<file path="config.mk">
export PLATFORM = asap7
export DESIGN_NAME = pipe_stage_skid
export DESIGN_NICKNAME = d
export VERILOG_FILES = /design/src/rtl/pipe_pkg.sv /design/src/rtl/pipe_entry.sv /design/src/rtl/pipe_stage_skid.sv
export SDC_FILE = /design/constraint.sdc
export NUM_CORES = 1
export LEC_CHECK = 0
export BUFFER_PORTS_ARGS = -buffer_cell BUFx2_ASAP7_75t_R
export CAP_MARGIN = 10
export CORE_MARGIN = 1
export CORE_UTILIZATION = 35
export CORNER = TC
export CTS_BUF_LIST = BUFx8_ASAP7_75t_R
export DETAILED_ROUTE_END_ITERATION = 7
export PLACE_DENSITY = 0.53
export SYNTH_ARGS = -nofsm -noshare
export SYNTH_HDL_FRONTEND = slang
export SYNTH_SLANG_ARGS = --single-unit
</file>
<file path="constraint.sdc">
# times in ps, capacitances in fF
create_clock -name clk -period 310 [get_ports clk]
set_input_delay 15.5 -clock clk [delete_from_list [all_inputs] [get_ports clk]]
set_output_delay 15.5 -clock clk [all_outputs]
set_load 10 [all_outputs]
</file>
<file path="src/rtl/pipe_pkg.sv">
// Shared widths and ID/EXE field offsets for the skid-buffered pipeline register.
package pipe_pkg;
  localparam int CTRL_W_DEF = 9;
  localparam int DATA_W_DEF = 106;
  localparam int CNT_W_DEF  = 16;

  // Control bundle, MSB first: WriteReg MemToReg writeMem Branch Regrt ALUC[2:0] ALUimm
  localparam int WRITEREG_BIT = 8;
  localparam int MEMTOREG_BIT = 7;
  localparam int WRITEMEM_BIT = 6;
  localparam int BRANCH_BIT   = 5;
  localparam int REGRT_BIT    = 4;
  localparam int ALUC_LSB     = 1;
  localparam int ALUC_W       = 3;
  localparam int ALUIMM_BIT   = 0;

  // Data bundle, MSB first: nextAddress[31:0] R1[15:0] R2[15:0] signExtend[31:0] rd[4:0] rt[4:0]
  localparam int NEXTADDR_LSB = 74;
  localparam int NEXTADDR_W   = 32;
  localparam int R1_LSB       = 58;
  localparam int R1_W         = 16;
  localparam int R2_LSB       = 42;
  localparam int R2_W         = 16;
  localparam int SIGNEXT_LSB  = 10;
  localparam int SIGNEXT_W    = 32;
  localparam int RD_LSB       = 5;
  localparam int RD_W         = 5;
  localparam int RT_LSB       = 0;
  localparam int RT_W         = 5;
endpackage

</file>
<file path="src/rtl/pipe_entry.sv">
// One pipeline slot: valid bit plus control and data payload, with load and clear.
module pipe_entry
  import pipe_pkg::*;
#(
  parameter int CTRL_W = CTRL_W_DEF,
  parameter int DATA_W = DATA_W_DEF
) (
  input  logic              clk,
  input  logic              rst,
  input  logic              load_i,
  input  logic              clear_i,
  input  logic [CTRL_W-1:0] ctrl_i,
  input  logic [DATA_W-1:0] data_i,
  output logic              valid_o,
  output logic [CTRL_W-1:0] ctrl_o,
  output logic [DATA_W-1:0] data_o
);
  logic              valid_q, valid_d;
  logic [CTRL_W-1:0] ctrl_q, ctrl_d;
  logic [DATA_W-1:0] data_q, data_d;

  // Clear only drops the valid bit; payload is don't-care while invalid.
  always_comb begin
    valid_d = valid_q;
    ctrl_d  = ctrl_q;
    data_d  = data_q;
    if (clear_i) begin
      valid_d = 1'b0;
    end else if (load_i) begin
      valid_d = 1'b1;
      ctrl_d  = ctrl_i;
      data_d  = data_i;
    end
  end

  always_ff @(posedge clk) begin
    if (rst) begin
      valid_q <= 1'b0;
      ctrl_q  <= '0;
      data_q  <= '0;
    end else begin
      valid_q <= valid_d;
      ctrl_q  <= ctrl_d;
      data_q  <= data_d;
    end
  end

  assign valid_o = valid_q;
  assign ctrl_o  = ctrl_q;
  assign data_o  = data_q;
endmodule

</file>
<file path="src/rtl/pipe_stage_skid.sv">
// ID/EXE pipeline register with a skid slot so in_ready is registered and never sees out_ready.
module pipe_stage_skid
  import pipe_pkg::*;
#(
  parameter int CTRL_W = CTRL_W_DEF,
  parameter int DATA_W = DATA_W_DEF,
  parameter int CNT_W  = CNT_W_DEF
) (
  input  logic              clk,
  input  logic              rst,
  input  logic              in_valid,
  output logic              in_ready,
  input  logic [CTRL_W-1:0] in_ctrl,
  input  logic [DATA_W-1:0] in_data,
  input  logic              flush,
  output logic              out_valid,
  input  logic              out_ready,
  output logic [CTRL_W-1:0] out_ctrl,
  output logic [DATA_W-1:0] out_data,
  output logic [1:0]        occupancy,
  output logic [CNT_W-1:0]  stall_cnt
);
  logic              main_valid, skid_valid;
  logic [CTRL_W-1:0] main_ctrl, skid_ctrl, main_ctrl_in;
  logic [DATA_W-1:0] main_data, skid_data, main_data_in;
  logic              main_load, main_clear, skid_load, skid_clear;
  logic              in_xfer, out_xfer;
  logic [CNT_W-1:0]  stall_cnt_q, stall_cnt_d;

  assign in_ready = ~skid_valid;
  assign in_xfer  = in_valid & in_ready;
  assign out_xfer = main_valid & out_ready;

  always_comb begin
    main_load    = 1'b0;
    main_clear   = 1'b0;
    skid_load    = 1'b0;
    skid_clear   = 1'b0;
    main_ctrl_in = in_ctrl;
    main_data_in = in_data;
    if (flush) begin
      main_clear = 1'b1;
      skid_clear = 1'b1;
    end else if (!main_valid || out_xfer) begin
      if (skid_valid) begin
        // Skid is the older of skid/input, so it always moves up first.
        main_load    = 1'b1;
        main_ctrl_in = skid_ctrl;
        main_data_in = skid_data;
        skid_load    = in_xfer;
        skid_clear   = ~in_xfer;
      end else if (in_xfer) begin
        main_load = 1'b1;
      end else begin
        main_clear = 1'b1;
      end
    end else if (in_xfer) begin
      skid_load = 1'b1;
    end
  end

  pipe_entry #(.CTRL_W(CTRL_W), .DATA_W(DATA_W)) u_main (
    .clk     (clk),
    .rst     (rst),
    .load_i  (main_load),
    .clear_i (main_clear),
    .ctrl_i  (main_ctrl_in),
    .data_i  (main_data_in),
    .valid_o (main_valid),
    .ctrl_o  (main_ctrl),
    .data_o  (main_data)
  );

  pipe_entry #(.CTRL_W(CTRL_W), .DATA_W(DATA_W)) u_skid (
    .clk     (clk),
    .rst     (rst),
    .load_i  (skid_load),
    .clear_i (skid_clear),
    .ctrl_i  (in_ctrl),
    .data_i  (in_data),
    .valid_o (skid_valid),
    .ctrl_o  (skid_ctrl),
    .data_o  (skid_data)
  );

  always_comb begin
    stall_cnt_d = stall_cnt_q;
    if (main_valid && !out_ready && stall_cnt_q != '1) begin
      stall_cnt_d = stall_cnt_q + 1'b1;
    end
  end

  always_ff @(posedge clk) begin
    if (rst) stall_cnt_q <= '0;
    else     stall_cnt_q <= stall_cnt_d;
  end

  // Bubbles present an all-zero control word so no write enable leaks downstream.
  assign out_valid = main_valid;
  assign out_ctrl  = main_valid ? main_ctrl : '0;
  assign out_data  = main_data;
  assign occupancy = {1'b0, main_valid} + {1'b0, skid_valid};
  assign stall_cnt = stall_cnt_q;
endmodule

</file>
==> flow_summary.toml, run 1 <==
[clocking]
tritoncts = "built"
clock_tree.buffer_depth = 3
cts-buffers-inserted = 31
clk_pin_slew_worst_paths_ps = 16
clock_tree.htree_level_count = 1
cts_root_buffer = "BUFx8_ASAP7_75t_R"
worstSkewPairLatency_ps = 85
clock_sink_count = 248

[grt]
gr-usage-all-layers_pct = 8.28
grt_first_pass_wirelength_microns = 6170
grt_max_degree = 122
number_of_global_route_vias_before_repair = 12231
grt_overflow_total = 0

[synth]
synth-main-ff-cell = "DFFHQNx1_ASAP7_75t_R"
synth-seq-area-share_pct = 44.2
postSynthAreaPerCell_sq_um = 0.143
synthDistinctLibCells = 28
post_syn_area_sq_um = 164
biggest_area_contributors_in_the_synthesized_netlist = "DFFHQNx1_ASAP7_75t_R, OA211x2_ASAP7_75t_R, AOI211x1_ASAP7_75t_R, NAND2x1_ASAP7_75t_R, INVx1_ASAP7_75t_R"
syn-instance-count = 1141
netlist.top_cell.by_area = "DFFHQNx1_ASAP7_75t_R"
synthArstFlopShare_pct = 0
synth_nets = 1261
post-synth-top-area-fraction_pct = 44.2
ys_warnings = 1
yosys_register_bits = 248

[routing]
routedWlPerCell_microns = 2.07
first_iteration_detailed_routing_drc_count = 286
remaining_antenna_violation_count = 0
drc = 0
postRouteWirelength_microns = 3920
vias = 12640
avgViaCountPerCell = 6.68
detailedRoute.firstPassIterationCount = 4

[die]
chipWidth_microns = 23.6
initial_utilization_pct = 35.6
rows = 79
floorplan.die.height_microns = 23.6
floorplan.io_pins = 255
core_area_sq_um = 460
dieArea_sq_um = 558

[finish]
fraction_of_layout_cells_with_a_size_suffix_above_1_pct = 54.3
nNetsFinal = 1835
num-fill-cells = 2352
layoutNonFillerInstCount = 1893
area_growth_syn_to_layout_pct = 31.2
antenna_cells_inserted = 0
layout.cells.most_common_list = "BUFx2_ASAP7_75t_R, DFFHQNx1_ASAP7_75t_R, NAND2x1_ASAP7_75t_R"
layout_commonest_cell = "BUFx2_ASAP7_75t_R"

[critical_path]
r2r-start = "u_main.valid_o$_SDFFE_PP0P_"
cp-start-kind = "flop"
ff2ff_path_depth = 7
worst_path_dominant_cell_family = "buffers and inverters"
worstPathMaxFanout = 59
max_stage_delay_cell_worst_path = "DFFHQNx1_ASAP7_75t_R"
timing.critical_path.to = "u_skid.data_o[97]$_SDFFE_PP0P_"
critical_path.max_stage_delay_ps = 59
cp.depth = 7
critical_path.startpoint = "u_main.valid_o$_SDFFE_PP0P_"
timing.critical_path.required_ps = 383
crit-reg2reg-capture = "u_skid.data_o[97]$_SDFFE_PP0P_"
worst_setup_ep_type = "flop"
critical_path.n_buffers_inverters = 4
worst_ep_arrival_time_ps = 383
criticalPathCategory = "flop to flop"
path_cells = "BUFx3 > OR5x1 > BUFx6f > BUFx10 > NAND2x2 > OA211x2 > BUFx2"
ff2ff_setup_slack_ps = -0.5

[pwr]
pwr-share-clk_pct = 35.0
p_sw_mw = 0.599
power.share.combinational_pct = 17.6
power_density_mw_per_mm2 = 10100
ir_drop_mv = 5.28
static-leakage-power_nw = 197
switching_share_pct = 27.7
pwr-share-seq_pct = 47.4
power_report.internal_total_mw = 1.56

[placed_design]
port-buffer-count = 254
placed_instance_count = 1479
dp_worst_setup_slack_ps = 16.4
dp_hpwl_microns = 2410
globalplace.congestion = 0.529

[timing]
post-route-period-util_pct = 100
maxSlewViolCount = 0
slew_headroom_pct = 24.2
number_of_endpoints_failing_setup_at_the_final_stage = 1
rsz0062_at_grt = "no"
finalWorstSetupSlack_ps = -0.453
clock-skew-final_ps = 4.92
timing.final.hold_violations = 0
transition_time_at_the_pin_with_the_least_slew_margin_ps = 242
min_period_ps = 310
total_negative_setup_slack_ps = -0.453
fmaxAchievable_mhz = 3220

[min_path]
worst_hold_path.num_cells = 5
hold_path_class = "primary input to flop"

[outcome]
outcome = "complete, but fails checks"
failing_checks = "setup timing"

[run]
drv.max_cap_violation_count = 0
[stage by stage]
stage / util [%] / hold slack [ps] / total power [mW] / cell area [sq um]
after floorplan: - / 24.0 / 1.29 / 164
after global placement: 39.4 / 50.5 / 1.38 / 181
after detailed placement: 39.4 / 51.2 / 1.38 / 181
after CTS: 45.8 / -37.4 / 2.17 / 211
after global routing: 46.7 / 0.725 / 2.23 / 215
final: 46.7 / 4.05 / 2.16 / 215
[power groups by stage]
| stage | combinational, mW | sequential [mW] | clock [mW] |
|---|---|---|---|
| 3_3_place_gp | 0.324 | 1.05 | 0 |
| 3_5_place_dp | 0.324 | 1.05 | 0 |
| 6_report | 0.382 | 1.03 | 0.757 |
| 2_1_floorplan | 0.239 | 1.05 | 0 |
| 4_1_cts | 0.375 | 1.03 | 0.771 |
| 5_1_grt | 0.400 | 1.03 | 0.807 |
[area by class of cell]
class                           instances  area, sq um  share of cell area, %
Inverter                              128         5.63                   2.62
Clock buffer                           37         6.47                   3.01
Timing Repair Buffer                  650         49.7                   23.1
Clock inverter                         16        0.729                  0.339
Multi-Input combinational cell        656         75.4                   35.1
Sequential cell                       248         72.3                   33.7
Tap cell                              158         4.61                   2.14
[synth_stat cells, types with 3 or more instances]
library cell          count
NAND2x1_ASAP7_75t_R     233
AND2x2_ASAP7_75t_R        6
INVx1_ASAP7_75t_R       128
XNOR2x2_ASAP7_75t_R       4
OR3x1_ASAP7_75t_R        10
DFFHQNx1_ASAP7_75t_R    248
AND3x1_ASAP7_75t_R        6
NOR2x1_ASAP7_75t_R       17
BUFx4f_ASAP7_75t_R       21
OA211x2_ASAP7_75t_R     231
AOI21x1_ASAP7_75t_R       3
BUFx6f_ASAP7_75t_R       14
BUFx3_ASAP7_75t_R        13
OA21x2_ASAP7_75t_R        3
OR2x2_ASAP7_75t_R         3
AO21x1_ASAP7_75t_R        8
BUFx2_ASAP7_75t_R        59
AOI211x1_ASAP7_75t_R    117
OR4x1_ASAP7_75t_R         5
[worst min-delay path, cell delays in order]
cell and delay (ps):
BUFx2_ASAP7_75t_R 14, BUFx2_ASAP7_75t_R 22, OR3x1_ASAP7_75t_R 24, AOI21x1_ASAP7_75t_R 10
OA21x2_ASAP7_75t_R 17
[registers in the layout (all words and copies together) (netlist names)]
signal          cells
u_skid.ctrl_o       9
u_main.ctrl_o       9
u_skid.valid_o      1
u_skid.data_o     106
u_main.valid_o      1
u_main.data_o     106
stall_cnt          16
[metal layers]
metal	routed length, microns	GRT usage [%]	up-vias	part of all wire, %
M6	0	0	0	0
M3	1810	16.0	533	46
M1	-	-	5100	-
M5	173	2.49	0	4.4
M4	272	2.16	197	6.9
M7	0	0	-	0
M2	1660	19.9	6810	42
[logic make-up (layout without fill, tap and decap cells)]
logic type / Yosys count / in the layout / share of synthesized area (%)
and+or+nand+nor: 286 / 286 / 15.5
DFF: 248 / 248 / 44.2
AOI/OAI and AO/OA: 364 / 364 / 29.9
buffers and inverters: 237 / 831 / 9.81
xor gates and xnor gates: 6 / 6 / 0.597
[what timing repair did]
action	4_1_cts	5_1_grt
hold buffers	308	46
hold endpoints to repair	235	35
setup endpoints to repair	0	74
resized for setup	0	7
setup buffers	0	5
[how the worst min path moves through the flow]
stage	slack [ps]	start	to
final	4	out_ready	stall_cnt[3]$_SDFFE_PP0P_
after global routing	0.7	out_ready	stall_cnt[3]$_SDFFE_PP0P_
after CTS	-37	in_ctrl[2]	u_skid.ctrl_o[2]$_SDFFE_PP0P_
after detailed placement	51	flush	u_skid.valid_o$_SDFFE_PP0P_
after global placement	51	flush	u_skid.valid_o$_SDFFE_PP0P_
after floorplan	24	out_ready	u_skid.valid_o$_SDFFE_PP0P_
Note: power is estimated with default switching activity, not from simulation.
==> run 2, diff against run 1 <==
==> constraint.sdc (replaced) <==
# times in ps, capacitances in fF
create_clock -name clk -period 310 [get_ports clk]
set_input_delay 0 -clock clk [delete_from_list [all_inputs] [get_ports clk]]
set_output_delay 0 -clock clk [all_outputs]
set_load 10 [all_outputs]
==> run 2 against run 1 <==
  * Largest cell class unchanged
  * Fmax up 2.5%
  * Critical path depth unchanged
  * Clock power up 7.5%
  * Register-to-register slack better by 8 ps
  * Highest routed layer is now M7
  * Worst hold slack worse by 5.3 ps
  * Die area unchanged
  * Routed wire length up 4.7%
  * Count of clock-buffer cells in the layout up 4
  * Critical path type unchanged
  * Largest power group unchanged
  * The run ends with hold timing unresolved
==> flow_summary.toml, run 2 (synthesized netlist as in run 1, its figures left out) <==
[routing]
detailedRoute.firstPassIterationCount = 4
vias = 13258
first_iteration_detailed_routing_drc_count = 219
remaining_antenna_violation_count = 0
postRouteWirelength_microns = 4100
avgViaCountPerCell = 6.61
routedWlPerCell_microns = 2.04
drc = 0

[pwr]
static-leakage-power_nw = 206
p_sw_mw = 0.617
ir_drop_mv = 5.69
power.share.combinational_pct = 18.1
power_report.internal_total_mw = 1.63
power_density_mw_per_mm2 = 10000
pwr-share-seq_pct = 45.7
power.total_mw = 2.25
pwr-share-clk_pct = 36.2
switching_share_pct = 27.5

[critical_path]
critical_path.max_stage_delay_ps = 69
criticalPathCategory = "flop to flop"
timing.critical_path.required_ps = 380
cp-start-kind = "flop"
max_stage_delay_cell_worst_path = "DFFHQNx1_ASAP7_75t_R"
ff2ff_path_depth = 7
path_cells = "BUFx3 > OR5x1 > BUFx6f > BUFx10 > NAND2x1 > OA211x2 > BUFx2"
worst_ep_arrival_time_ps = 373
worstPathMaxFanout = 34
worst_setup_ep_type = "flop"

[finish]
antenna_cells_inserted = 0
layout.cells.most_common_list = "BUFx2_ASAP7_75t_R, DFFHQNx1_ASAP7_75t_R, NAND2x1_ASAP7_75t_R"
layout_commonest_cell = "BUFx2_ASAP7_75t_R"
nNetsFinal = 1949
post-route-util_pct = 48.7
num-fill-cells = 2271
fraction_of_layout_cells_with_a_size_suffix_above_1_pct = 57.2
area_growth_syn_to_layout_pct = 36.6

[clocking]
clock_tree.buffer_depth = 3
tritoncts = "built"
worstSkewPairLatency_ps = 82
cts_root_buffer = "BUFx8_ASAP7_75t_R"
clock_tree.htree_level_count = 2
cts-buffers-inserted = 34
clk_pin_slew_worst_paths_ps = 15
clock_sink_count = 248

[run]
drv.max_cap_violation_count = 0

[outcome]
outcome = "complete, but fails checks"
failing_checks = "hold timing"

[die]
chipWidth_microns = 23.6
floorplan.die.height_microns = 23.6
dieArea_sq_um = 558
floorplan.io_pins = 255
core_area_sq_um = 460
initial_utilization_pct = 35.6
rows = 79

[placed_design]
port-buffer-count = 254
dp_worst_setup_slack_ps = 15.3
dp_hpwl_microns = 2420
globalplace.congestion = 0.529

[grt]
grt_overflow_total = 0
gr-usage-all-layers_pct = 8.42
grt_first_pass_wirelength_microns = 6190
grt_max_degree = 67
number_of_global_route_vias_before_repair = 12257

[timing]
fmaxAchievable_mhz = 3300
slew_headroom_pct = 27.0
transition_time_at_the_pin_with_the_least_slew_margin_ps = 233
post-route-period-util_pct = 97.7
min_period_ps = 303
finalWorstSetupSlack_ps = 7.21
timing.final.hold_violations = 1
hold-worst-slack_ps = -1.27
number_of_endpoints_failing_setup_at_the_final_stage = 0
clock-skew-final_ps = 4.90
total_negative_setup_slack_ps = 0
maxSlewViolCount = 0

[min_path]
hold_path_class = "primary input to flop"
worst_hold_path.num_cells = 4
==> run 2: final cells by class <==
cell class	instances	area [sq um]	share of cell area, %
Tap cell	158	4.61	2.06
Sequential cell	248	72.3	32.3
Inverter	128	5.63	2.52
Multi-Input combinational cell	656	75.3	33.7
Clock inverter	15	0.773	0.346
Timing Repair Buffer	761	57.8	25.8
Clock buffer	41	7.17	3.21
==> run 2: metal layers <==
metal  track usage (%)  routed length (microns)
M7                   0                        3
M6                   0                        0
M5                2.66                      199
M4                2.93                      282
M3                15.6                     1870
M2                20.2                     1750
==> run 2: repair_timing <==
| action | 4_1_cts | 5_1_grt |
|---|---|---|
| endpoints found under the hold margin | 238 | 189 |
| gates resized for setup | 0 | 8 |
| setup buffers | 0 | 3 |
| hold buffers | 310 | 158 |
| endpoints found under the setup margin | 0 | 144 |
==> run 2: path summary, 6_finish.rpt <==
path / startpoint / endpoint / slack [ps]
worst max-delay path: u_main.valid_o$_SDFFE_PP0P_ / u_skid.data_o[91]$_SDFFE_PP0P_ / 7
worst min-delay path: rst / stall_cnt[11]$_SDFFE_PP0P_ / -1
worst max register to register: u_main.valid_o$_SDFFE_PP0P_ / u_skid.data_o[91]$_SDFFE_PP0P_ / 7
worst min register to register: u_main.data_o[32]$_SDFFE_PP0P_ / u_main.data_o[32]$_SDFFE_PP0P_ / 58
==> run 2: critical path: cells and delay by family (launching register included) <==
| kind | cells | cell delay, ps |
|---|---|---|
| flip-flops | 1 | 69 |
| AO/OA/AOI/OAI | 1 | 28 |
| buffers and inverters | 4 | 114 |
| AND/OR/NAND/NOR | 2 | 68 |
==> run 2: stage by stage <==
step / instance area [sq um] / std cells
after floorplan: 164 / 1141
after global placement: 181 / 1478
after detailed placement: 181 / 1478
after CTS: 211 / 1844
after global routing: 224 / 2007
final: 224 / 2007
==> run 2: power by group through the flow <==
stage / Combinational, mW / Clock (mW) / Sequential, mW
6_report: 0.406 / 0.814 / 1.03
5_1_grt: 0.424 / 0.866 / 1.03
4_1_cts: 0.373 / 0.826 / 1.03
3_5_place_dp: 0.323 / 0 / 1.05
3_3_place_gp: 0.323 / 0 / 1.06
2_1_floorplan: 0.239 / 0 / 1.05
